<file path="src/rtl/lsu_seq.sv">
// Byte-serial load/store sequencer: moves 1, 2 or 4 bytes big-endian between the
// cpu datapath and a byte-wide memory with separate read and write addresses.
module lsu_seq #(
   parameter int addr_width   = 9,
   parameter int read_latency = 2
) (
   input  logic                  clk,
   input  logic                  reset,
   input  logic                  req,
   input  logic                  write,
   input  logic [1:0]            size,
   input  logic                  sign,
   input  logic [addr_width-1:0] addr,
   input  logic [31:0]           wdata,
   output logic [31:0]           rdata,
   output logic                  busy,
   output logic                  done,
   output logic                  err,
   output logic [addr_width-1:0] mem_raddr,
   input  logic [7:0]            mem_data_out,
   output logic [addr_width-1:0] mem_waddr,
   output logic [7:0]            mem_data_in,
   output logic                  mem_write
);

   // Handshake: a request is taken on any edge with req=1 and busy=0 (including
   // the done cycle); done is a one-cycle pulse, err accompanies it for size=3.
   typedef enum logic [1:0] {IDLE, READ, WSETUP, WSTROBE} state_t;

   localparam logic [1:0] lat_init = 2'(read_latency - 1);

   state_t                state_q, state_d;
   logic                  busy_q, busy_d;
   logic                  done_q, done_d;
   logic                  err_q, err_d;
   logic                  mem_write_q, mem_write_d;
   logic [31:0]           rdata_q, rdata_d;
   logic [addr_width-1:0] mem_raddr_q, mem_raddr_d;
   logic [addr_width-1:0] mem_waddr_q, mem_waddr_d;
   logic [7:0]            mem_data_in_q, mem_data_in_d;
   logic [addr_width-1:0] base_q, base_d;
   logic [1:0]            size_q, size_d;
   logic                  sign_q, sign_d;
   logic [1:0]            k_q, k_d;
   logic [1:0]            lat_q, lat_d;
   logic [31:0]           sh_q, sh_d;

   logic [1:0]            k_next;
   logic [addr_width-1:0] addr_next;
   logic                  last;
   logic [31:0]           assembled;
   logic [31:0]           aligned;

   function automatic logic [1:0] last_index(input logic [1:0] sz);
      case (sz)
         2'd0:    last_index = 2'd0;
         2'd1:    last_index = 2'd1;
         default: last_index = 2'd3;
      endcase
   endfunction

   function automatic logic [31:0] extend(input logic [31:0] a, input logic [1:0] sz,
                                          input logic sgn);
      case (sz)
         2'd0:    extend = sgn ? {{24{a[7]}}, a[7:0]} : {24'h0, a[7:0]};
         2'd1:    extend = sgn ? {{16{a[15]}}, a[15:0]} : {16'h0, a[15:0]};
         default: extend = a;
      endcase
   endfunction

   always_comb begin
      state_d       = state_q;
      busy_d        = busy_q;
      done_d        = 1'b0;
      err_d         = 1'b0;
      mem_write_d   = mem_write_q;
      rdata_d       = rdata_q;
      mem_raddr_d   = mem_raddr_q;
      mem_waddr_d   = mem_waddr_q;
      mem_data_in_d = mem_data_in_q;
      base_d        = base_q;
      size_d        = size_q;
      sign_d        = sign_q;
      k_d           = k_q;
      lat_d         = lat_q;
      sh_d          = sh_q;

      k_next    = k_q + 2'd1;
      addr_next = base_q + addr_width'(k_next);
      last      = (k_q == last_index(size_q));
      assembled = {sh_q[23:0], mem_data_out};

      // Store data is left-justified so the first byte out is always sh[31:24].
      case (size)
         2'd0:    aligned = {wdata[7:0], 24'h0};
         2'd1:    aligned = {wdata[15:0], 16'h0};
         default: aligned = wdata;
      endcase

      case (state_q)
         IDLE: begin
            if (req) begin
               base_d = addr;
               size_d = size;
               sign_d = sign;
               k_d    = 2'd0;
               if (size == 2'd3) begin
                  done_d = 1'b1;
                  err_d  = 1'b1;
               end else if (write) begin
                  mem_waddr_d   = addr;
                  mem_data_in_d = aligned[31:24];
                  sh_d          = {aligned[23:0], 8'h0};
                  mem_write_d   = 1'b0;
                  busy_d        = 1'b1;
                  state_d       = WSETUP;
               end else begin
                  mem_raddr_d = addr;
                  lat_d       = lat_init;
                  sh_d        = 32'h0;
                  busy_d      = 1'b1;
                  state_d     = READ;
               end
            end
         end
         READ: begin
            if (lat_q == 2'd0) begin
               sh_d = assembled;
               if (last) begin
                  rdata_d = extend(assembled, size_q, sign_q);
                  done_d  = 1'b1;
                  busy_d  = 1'b0;
                  state_d = IDLE;
               end else begin
                  k_d         = k_next;
                  mem_raddr_d = addr_next;
                  lat_d       = lat_init;
               end
            end else begin
               lat_d = lat_q - 2'd1;
            end
         end
         WSETUP: begin
            mem_write_d = 1'b1;
            state_d     = WSTROBE;
         end
         WSTROBE: begin
            mem_write_d = 1'b0;
            if (last) begin
               done_d  = 1'b1;
               busy_d  = 1'b0;
               state_d = IDLE;
            end else begin
               k_d           = k_next;
               mem_waddr_d   = addr_next;
               mem_data_in_d = sh_q[31:24];
               sh_d          = {sh_q[23:0], 8'h0};
               state_d       = WSETUP;
            end
         end
         default: state_d = IDLE;
      endcase
   end

   always_ff @(posedge clk) begin
      if (reset) begin
         state_q       <= IDLE;
         busy_q        <= 1'b0;
         done_q        <= 1'b0;
         err_q         <= 1'b0;
         mem_write_q   <= 1'b0;
         rdata_q       <= 32'h0;
         mem_raddr_q   <= '0;
         mem_waddr_q   <= '0;
         mem_data_in_q <= 8'h0;
         base_q        <= '0;
         size_q        <= 2'd0;
         sign_q        <= 1'b0;
         k_q           <= 2'd0;
         lat_q         <= 2'd0;
         sh_q          <= 32'h0;
      end else begin
         state_q       <= state_d;
         busy_q        <= busy_d;
         done_q        <= done_d;
         err_q         <= err_d;
         mem_write_q   <= mem_write_d;
         rdata_q       <= rdata_d;
         mem_raddr_q   <= mem_raddr_d;
         mem_waddr_q   <= mem_waddr_d;
         mem_data_in_q <= mem_data_in_d;
         base_q        <= base_d;
         size_q        <= size_d;
         sign_q        <= sign_d;
         k_q           <= k_d;
         lat_q         <= lat_d;
         sh_q          <= sh_d;
      end
   end

   assign rdata       = rdata_q;
   assign busy        = busy_q;
   assign done        = done_q;
   assign err         = err_q;
   assign mem_raddr   = mem_raddr_q;
   assign mem_waddr   = mem_waddr_q;
   assign mem_data_in = mem_data_in_q;
   assign mem_write   = mem_write_q;

endmodule

</file>
<file path="config.mk">
export PLATFORM = ihp-sg13g2
export DESIGN_NAME = lsu_seq
export DESIGN_NICKNAME = d
export VERILOG_FILES = /design/src/rtl/lsu_seq.sv
export SDC_FILE = /design/constraint.sdc
export NUM_CORES = 1
export LEC_CHECK = 0
export BUFFER_PORTS_ARGS = -buffer_cell sg13g2_buf_4
export CORE_UTILIZATION = 40
export DETAILED_ROUTE_END_ITERATION = 12
export PLACE_DENSITY_LB_ADDON = 0.2
export SYNTH_ARGS = -nofsm -noshare
export SYNTH_HDL_FRONTEND = slang
export SYNTH_SLANG_ARGS = --single-unit
</file>
<file path="constraint.sdc">
create_clock -name clk -period 1.1 [get_ports clk]
set_input_delay 0.22 -clock clk [delete_from_list [all_inputs] [get_ports clk]]
set_output_delay 0.22 -clock clk [all_outputs]
set_load 0.02 [all_outputs]
</file>
==> impl_metrics.csv, run 1 <==
group,metric,value,unit
status,run_status,"finished, violations left",
status,violations,"fanout limit, setup timing",
yosys,ys_seq_area_share,48.1,%
floorplan,die-area,41600,um^2
sta,setup_viol,74,
yosys,netlist_area,11400,um^2
grt,grt.metal2_usage,21.8,%
routing,wl_metal3,13.1,mm
routing,finalWirelength,28.7,mm
worst_hold_path,min_from,"mem_data_out[5]",
sta,drv_fanout,1,
setup_path,cp_data_arrival_time,1.37,ns
job,drv_cap,0,
setup_path,crit_fanout,8,
power,p_leak,807,nW
grt,grt.busiest_layer,"Metal2",
routing,first_iter_violations,293,
routing,metal2_length,14.8,mm
worst_hold_path,hp-class,"input port to flop",
setup_path,crit_chain,"xnor2_1 > a21oi_2 > nor4_2 > buf_2 > buf_16 > buf_16 > o21ai_1 > a21oi_2",
placed_design,placedCellCount,1062,
yosys,avgSynthCellArea,15.4,um^2
yosys,synthCells,742,
routing,firstDrtPassIters,5,
grt,grt_max_degree,17,
routing,wire_per_inst,25.6,um
floorplan,rows,44,
floorplan,nWellTaps,0,
placed_design,place_congestion,0.553,
finish,layout-drive-gt1-share,29.9,%
sta,timing.final.ws_setup,-0.0968,ns
clock_tree,ctsHtreeMaxLevel,4,
setup_path,r2r_setup_slack,-0.1,ns
yosys,synth_area_leaders,"dfrbpq_1 48%, nor3_1 6.5%, nand2_1 5.8%, a21oi_1 5.7%, o21ai_1 5.6%",
yosys,yosysTopAreaCellShare,48.1,%
finish,area_growth,51.7,%
sta,max_freq,0.836,GHz
clock_tree,clock_path_buffers,2,
clock_tree,cts_tree,"done",
finish,fin_cells,1124,
yosys,synth_most_common_cell,"dfrbpq_1",
setup_path,cp_top_family,"buffers and inverters",
floorplan,initial_utilization,40.7,%
setup_path,cp_slowest_stage_delay,0.20,ns
sta,fin_crit,1.20,ns
worst_hold_path,whs_path_depth,3,
clock_tree,cts_sinks,112,
yosys,synthTopCellsByCount,"112 x dfrbpq_1, 91 x nand2_1, 82 x nor3_1, 72 x a21oi_1, 70 x o21ai_1",
routing,viasPerCell,5.71,
clock_tree,clk_pin_slew,0.03,ns
power,fin_total_pwr,11.7,mW
clock_tree,cts_buffers,17,
finish,n_antenna_cell,0,
finish,multiInputGateArea,5750,um^2
sta,worst_slew_pin_slew,0.286,ns
sta,report.final.slew_viol_count,0,
setup_path,cp_num_buf_inv,3,
finish,seq_area,5500,um^2
sta,hold_viol_final,0,
power,vdd_ir_drop_max,0.0199,V
grt,use_metal3,15.0,%
setup_path,end_kind,"flop",
setup_path,critical-path-slowest-cell,"dfrbpq_2",
setup_path,crit_type,"flop to flop",
yosys,ys.flop_type,"dfrbpq_1",
power,power_density,675,nW/um^2
finish,n_fill_cell,1468,
routing,post-route-drc-count,0,
setup_path,setup.worst_path.start_class,"flop",
clock_tree,cts_root_buffer,"buf_8",
sta,maxSlewHeadroom,88.6,%
grt,grt_pass1_wl,43.1,mm
routing,ant_nets,0,
setup_path,r2r.worst_path.cells,8,
yosys,ys_seq_elements,112,
floorplan,die_y,204,um
yosys,yosysTopAreaCell,"dfrbpq_1",
yosys,ys_warn_count,1,
floorplan,die_x,204,um
setup_path,reg2reg_from,"k_q[0]",
finish,fin_util,61.8,%
worst_hold_path,whs_endpoint,"rdata[5]",
grt,antenna_found_initial,0,
routing,dr_total_vias,6418,
grt,grt_overflow_total,0,
sta,fin_crit_sh,109,%
clock_tree,clock_latency,0.30,ns
sta,skew,0.00362,ns
grt,grt_pass1_vias,6487,
sta,grt_setup_unrepaired,"true",
grt,use_metal4,0.171,%
placed_design,portBuffers,117,
routing,wl_metal4,756,um
floorplan,core_area,28000,um^2
setup_path,timing.rr.end,"rdata[24]",
finish,nNetsFinal,1168,
setup_path,critPathRequiredTime,1.28,ns
grt,grt.total_usage,9.06,%
yosys,ys_types,34,
placed_design,dp_hpwl,22.4,mm
floorplan,boundaryPins,118,
==> worst register-to-register path, stage delays in order (launching register included) <==
cell,delay (ns)
dfrbpq_2,0.20
xnor2_1,0.14
a21oi_2,0.12
nor4_2,0.14
buf_2,0.14
buf_16,0.10
buf_16,0.08
o21ai_1,0.08
a21oi_2,0.08
==> power by group <==
| part | switching (mW) | total (mW) | internal [mW] |
|---|---|---|---|
| registers | 0.168 | 6.14 | 5.97 |
| logic | 1.03 | 2.04 | 1.01 |
| clock network | 1.20 | 3.52 | 2.32 |
| total | 2.39 | 11.7 | 9.30 |
==> area by class of cell <==
cell class                      instances  share of cell area, %
Tie cell                              112                   4.69
Timing Repair Buffer                  315                   25.0
Inverter                               14                  0.471
Clock buffer                           31                   4.91
Sequential cell                       112                   31.7
Multi-Input combinational cell        540                   33.2
==> cells in the final DEF, fill, tap and decap left out, types with 2 or more instances in the layout <==
cell      instances
and3_1           19
xor2_1            2
a22oi_1           8
buf_16           29
buf_4           127
a21oi_2          25
nand3_1          26
nor3_2           49
nor2b_1          20
nand2b_1         13
tiehi           112
buf_8            36
o21ai_1          70
buf_1           123
nor4_1            2
nor2_2            9
mux2_1           10
a221oi_1         34
nand4_1          18
nor4_2            3
dfrbpq_2          5
a21o_2            2
xnor2_1           3
nor2_1           29
and2_2            2
a21oi_1          51
nor3_1           33
nand2_2          14
inv_1            13
buf_2            31
and2_1            9
or2_1             4
dfrbpq_1        107
nand2_1          78
==> per-layer routing <==
| layer | vias up | share of wire [%] |
|---|---|---|
| Metal2 | 2916 | 52 |
| Metal1 | 3369 | - |
| Metal4 | 2 | 2.6 |
| Metal3 | 131 | 46 |
| Metal5 | - | 0.070 |
==> stage by stage <==
step	hold WS [ns]	setup slack (ns)	cell area [um^2]	TNS [ns]
2_1_floorplan	0.275	-0.0684	12300	-2.02
6_report	0.0923	-0.0968	17300	-3.00
3_3_place_gp	0.283	-0.166	15000	-9.25
5_1_grt	0.0715	-0.196	17300	-9.32
4_1_cts	0.0735	-0.0831	16300	-3.78
3_5_place_dp	0.285	-0.204	15000	-11.46
==> logic make-up (layout without fill, tap and decap cells) <==
family,count (synthesis),after routing,synth area share (%)
AOI/OAI and AO/OA,191,191,17.2
xor gates and xnor gates,5,5,0.636
buffers and inverters,89,360,6.64
DFF,112,112,48.1
muxes,10,10,1.59
other,1,112,0.0636
and+or+nand+nor,334,334,25.8
==> worst max path at each step <==
stage	start	to	slack, ns	cells after the start
2_1_floorplan	k_q[1]	rdata[10]	-0.07	7
3_3_place_gp	size[1]	mem_raddr[5]	-0.17	8
3_5_place_dp	k_q[0]	rdata[25]	-0.20	7
4_1_cts	k_q[0]	sh_q[18]	-0.08	6
5_1_grt	k_q[0]	rdata[24]	-0.20	8
6_report	k_q[0]	rdata[24]	-0.1	8
==> timing repair <==
item | in CTS | in global routing
hold buffers | 0 | 0
hold endpoints to repair | 0 | 0
setup buffers | 12 | 25
resized for setup | 58 | 106
pin swaps | 33 | 61
endpoints found under the setup margin | 103 | 95
==> flip-flops by register name, indices dropped and copies added (netlist names), 2 cells and up <==
| register | cells |
|---|---|
| size_q | 2 |
| base_q | 9 |
| mem_raddr | 9 |
| sh_q | 32 |
| rdata | 32 |
| state_q | 2 |
| lat_q | 2 |
| mem_waddr | 9 |
| k_q | 2 |
| mem_data_in | 8 |
(Power assumes the default switching activity.)
==> run 2, diff against run 1 <==
--- a/config.mk
+++ b/config.mk
@@ -9,6 +9,7 @@
 export CORE_UTILIZATION = 40
 export DETAILED_ROUTE_END_ITERATION = 12
 export PLACE_DENSITY_LB_ADDON = 0.2
+export SKIP_CTS_REPAIR_TIMING = 1
 export SYNTH_ARGS = -nofsm -noshare
 export SYNTH_HDL_FRONTEND = slang
 export SYNTH_SLANG_ARGS = --single-unit
==> constraint.sdc (replaced) <==
create_clock -name clk -period 1.4 [get_ports clk]
set_input_delay 0.28 -clock clk [delete_from_list [all_inputs] [get_ports clk]]
set_output_delay 0.28 -clock clk [all_outputs]
set_load 0.02 [all_outputs]
==> run 2 against run 1 <==
Against the previous run: the flow finishes with violations (fanout limit); flip-flop and latch count is the same; combinational power shrank 39%; maximum frequency shrank 7.8%; register-to-register slack gained 0.20 ns; final area shrank 13%; die area is the same; wire length shrank 5.3%; global-route usage shrank 0.23 points; first-iteration DRC count grew 0.34%; power shrank 26%; critical endpoint is now rdata[9].
==> impl_metrics.csv, run 2 (synthesis gave the netlist of run 1 again) <==
group,metric,value,unit
setup_path,crit_type,"flop to flop",
setup_path,critPathRequiredTime,1.57,ns
routing,wire_per_inst,26.5,um
finish,area_growth,31.3,%
finish,nNetsFinal,1084,
grt,use_metal3,14.9,%
placed_design,portBuffers,117,
routing,firstDrtPassIters,5,
floorplan,core_area,28000,um^2
clock_tree,cts_buffers,17,
finish,final_common_cell,"buf_4",
floorplan,die_y,204,um
finish,layout-drive-gt1-share,17.0,%
routing,post-route-drc-count,0,
status,violations,"fanout limit",
setup_path,cp_slowest_stage_delay,0.22,ns
sta,tns,0,ns
floorplan,rows,44,
floorplan,die_x,204,um
power,power_density,578,nW/um^2
routing,finalWirelength,27.2,mm
setup_path,reg2reg_from,"k_q[0]",
routing,wl_metal4,860,um
finish,fin_util,53.5,%
placed_design,place_congestion,0.521,
clock_tree,clk_pin_slew,0.03,ns
sta,hold_viol_final,0,
sta,fin_crit_sh,92.7,%
sta,report.final.slew_viol_count,0,
floorplan,initial_utilization,40.7,%
setup_path,critical-path-slowest-cell,"nor4_2",
clock_tree,clock_latency,0.30,ns
grt,grt.busiest_layer,"Metal2",
setup_path,crit_chain,"xnor2_1 > a21oi_2 > nor4_2 > buf_8 > buf_1 > o21ai_1 > a21oi_1",
job,drv_cap,0,
finish,n_antenna_cell,0,
sta,whs,0.138,ns
floorplan,die-area,41600,um^2
worst_hold_path,whs_endpoint,"mem_waddr[0]",
setup_path,cp_data_arrival_time,1.47,ns
finish,final_cell_mix,"122 x buf_4, 112 x tiehi, 111 x dfrbpq_1",
setup_path,crit_fanout,5,
clock_tree,cts_tree,"done",
grt,grt_pass1_vias,6304,
grt,grt.metal2_usage,21.1,%
routing,first_iter_violations,294,
sta,fin_crit,1.30,ns
clock_tree,cts_sinks,112,
routing,wl_metal3,12.8,mm
status,run_status,"finished, violations left",
setup_path,end_kind,"flop",
grt,grt_max_degree,17,
grt,grt_overflow_total,0,
clock_tree,cts_root_buffer,"buf_8",
floorplan,nWellTaps,0,
clock_tree,clock_path_buffers,2,
worst_hold_path,hp-class,"input port to flop",
power,p_leak,895,nW
clock_tree,ctsHtreeMaxLevel,4,
sta,setup_viol,0,
grt,antenna_found_initial,0,
finish,fin_cells,1026,
routing,viasPerCell,5.94,
routing,dr_total_vias,6092,
placed_design,placedCellCount,1003,
routing,metal2_length,13.5,mm
grt,grt_pass1_wl,42.0,mm
power,vdd_ir_drop_max,0.0164,V
grt,use_metal4,0,%
sta,drv_fanout,1,
sta,max_freq,0.770,GHz
setup_path,cp_num_buf_inv,2,
setup_path,cp_top_family,"compound AO/OA/AOI/OAI gates",
worst_hold_path,min_from,"reset",
grt,grt.total_usage,8.83,%
setup_path,timing.rr.end,"rdata[9]",
setup_path,r2r.worst_path.cells,7,
setup_path,r2r_setup_slack,0.10,ns
sta,worst_slew_pin_slew,0.315,ns
sta,skew,0.00252,ns
routing,ant_nets,0,
floorplan,boundaryPins,118,
sta,maxSlewHeadroom,87.5,%
setup_path,setup.worst_path.start_class,"flop",
placed_design,dp_hpwl,21.9,mm
worst_hold_path,whs_path_depth,2,
## run 2: cell count changes in the layout (fill, tap and decap cells not counted), sizes merged
cell,delta
buf,-98
## run 2: report_power, final
part / switching (mW) / internal (mW)
Combinational: 0.694 / 0.541
Clock: 0.896 / 1.71
Sequential: 0.131 / 4.69
## run 2: worst register-to-register path, delay by kind of cell (launching register included)
family,cells,stage delay [ns]
compound gates,3,0.32
xor+xnor,1,0.16
simple gates,1,0.22
buf+inv,2,0.27
flops,1,0.21
## run 2: how the worst max path moves through the flow
| stage | start | to | slack (ns) | depth (start not counted) |
|---|---|---|---|---|
| 3_5_place_dp | state_q[0] | rdata[7] | 0.05 | 7 |
| 2_1_floorplan | size[1] | sh_q[10] | 0.20 | 8 |
| 5_1_grt | k_q[0] | mem_waddr[2] | -0.01 | 7 |
| 4_1_cts | state_q[0] | rdata[7] | 0.03 | 7 |
| 6_report | k_q[0] | rdata[9] | 0.10 | 7 |
| 3_3_place_gp | k_q[0] | rdata[7] | 0.07 | 7 |
## run 2: final cells by class
cell class / count / area, um^2
fill: 1643 / 13000
inverter: 14 / 78.0
sequential: 112 / 5490
tie: 112 / 813
timing repair buffer: 231 / 2690
multi-input combinational: 540 / 5170
clock buffer: 17 / 749
## run 2: metal layers
metal	part of all wire, %	vias to the layer above
Metal5	0.077	-
Metal4	3.2	4
Metal3	47	150
Metal2	50	2755
Metal1	-	3183
## run 2: per-stage QoR
step | power [mW] | setup slack, ns | instance area (um^2)
floorplan | 5.54 | 0.203 | 12200
global placement | 6.07 | 0.0684 | 14200
detailed placement | 6.07 | 0.0492 | 14200
CTS | 8.70 | 0.0263 | 14900
global route | 8.98 | -0.0105 | 15000
finish | 8.66 | 0.102 | 15000
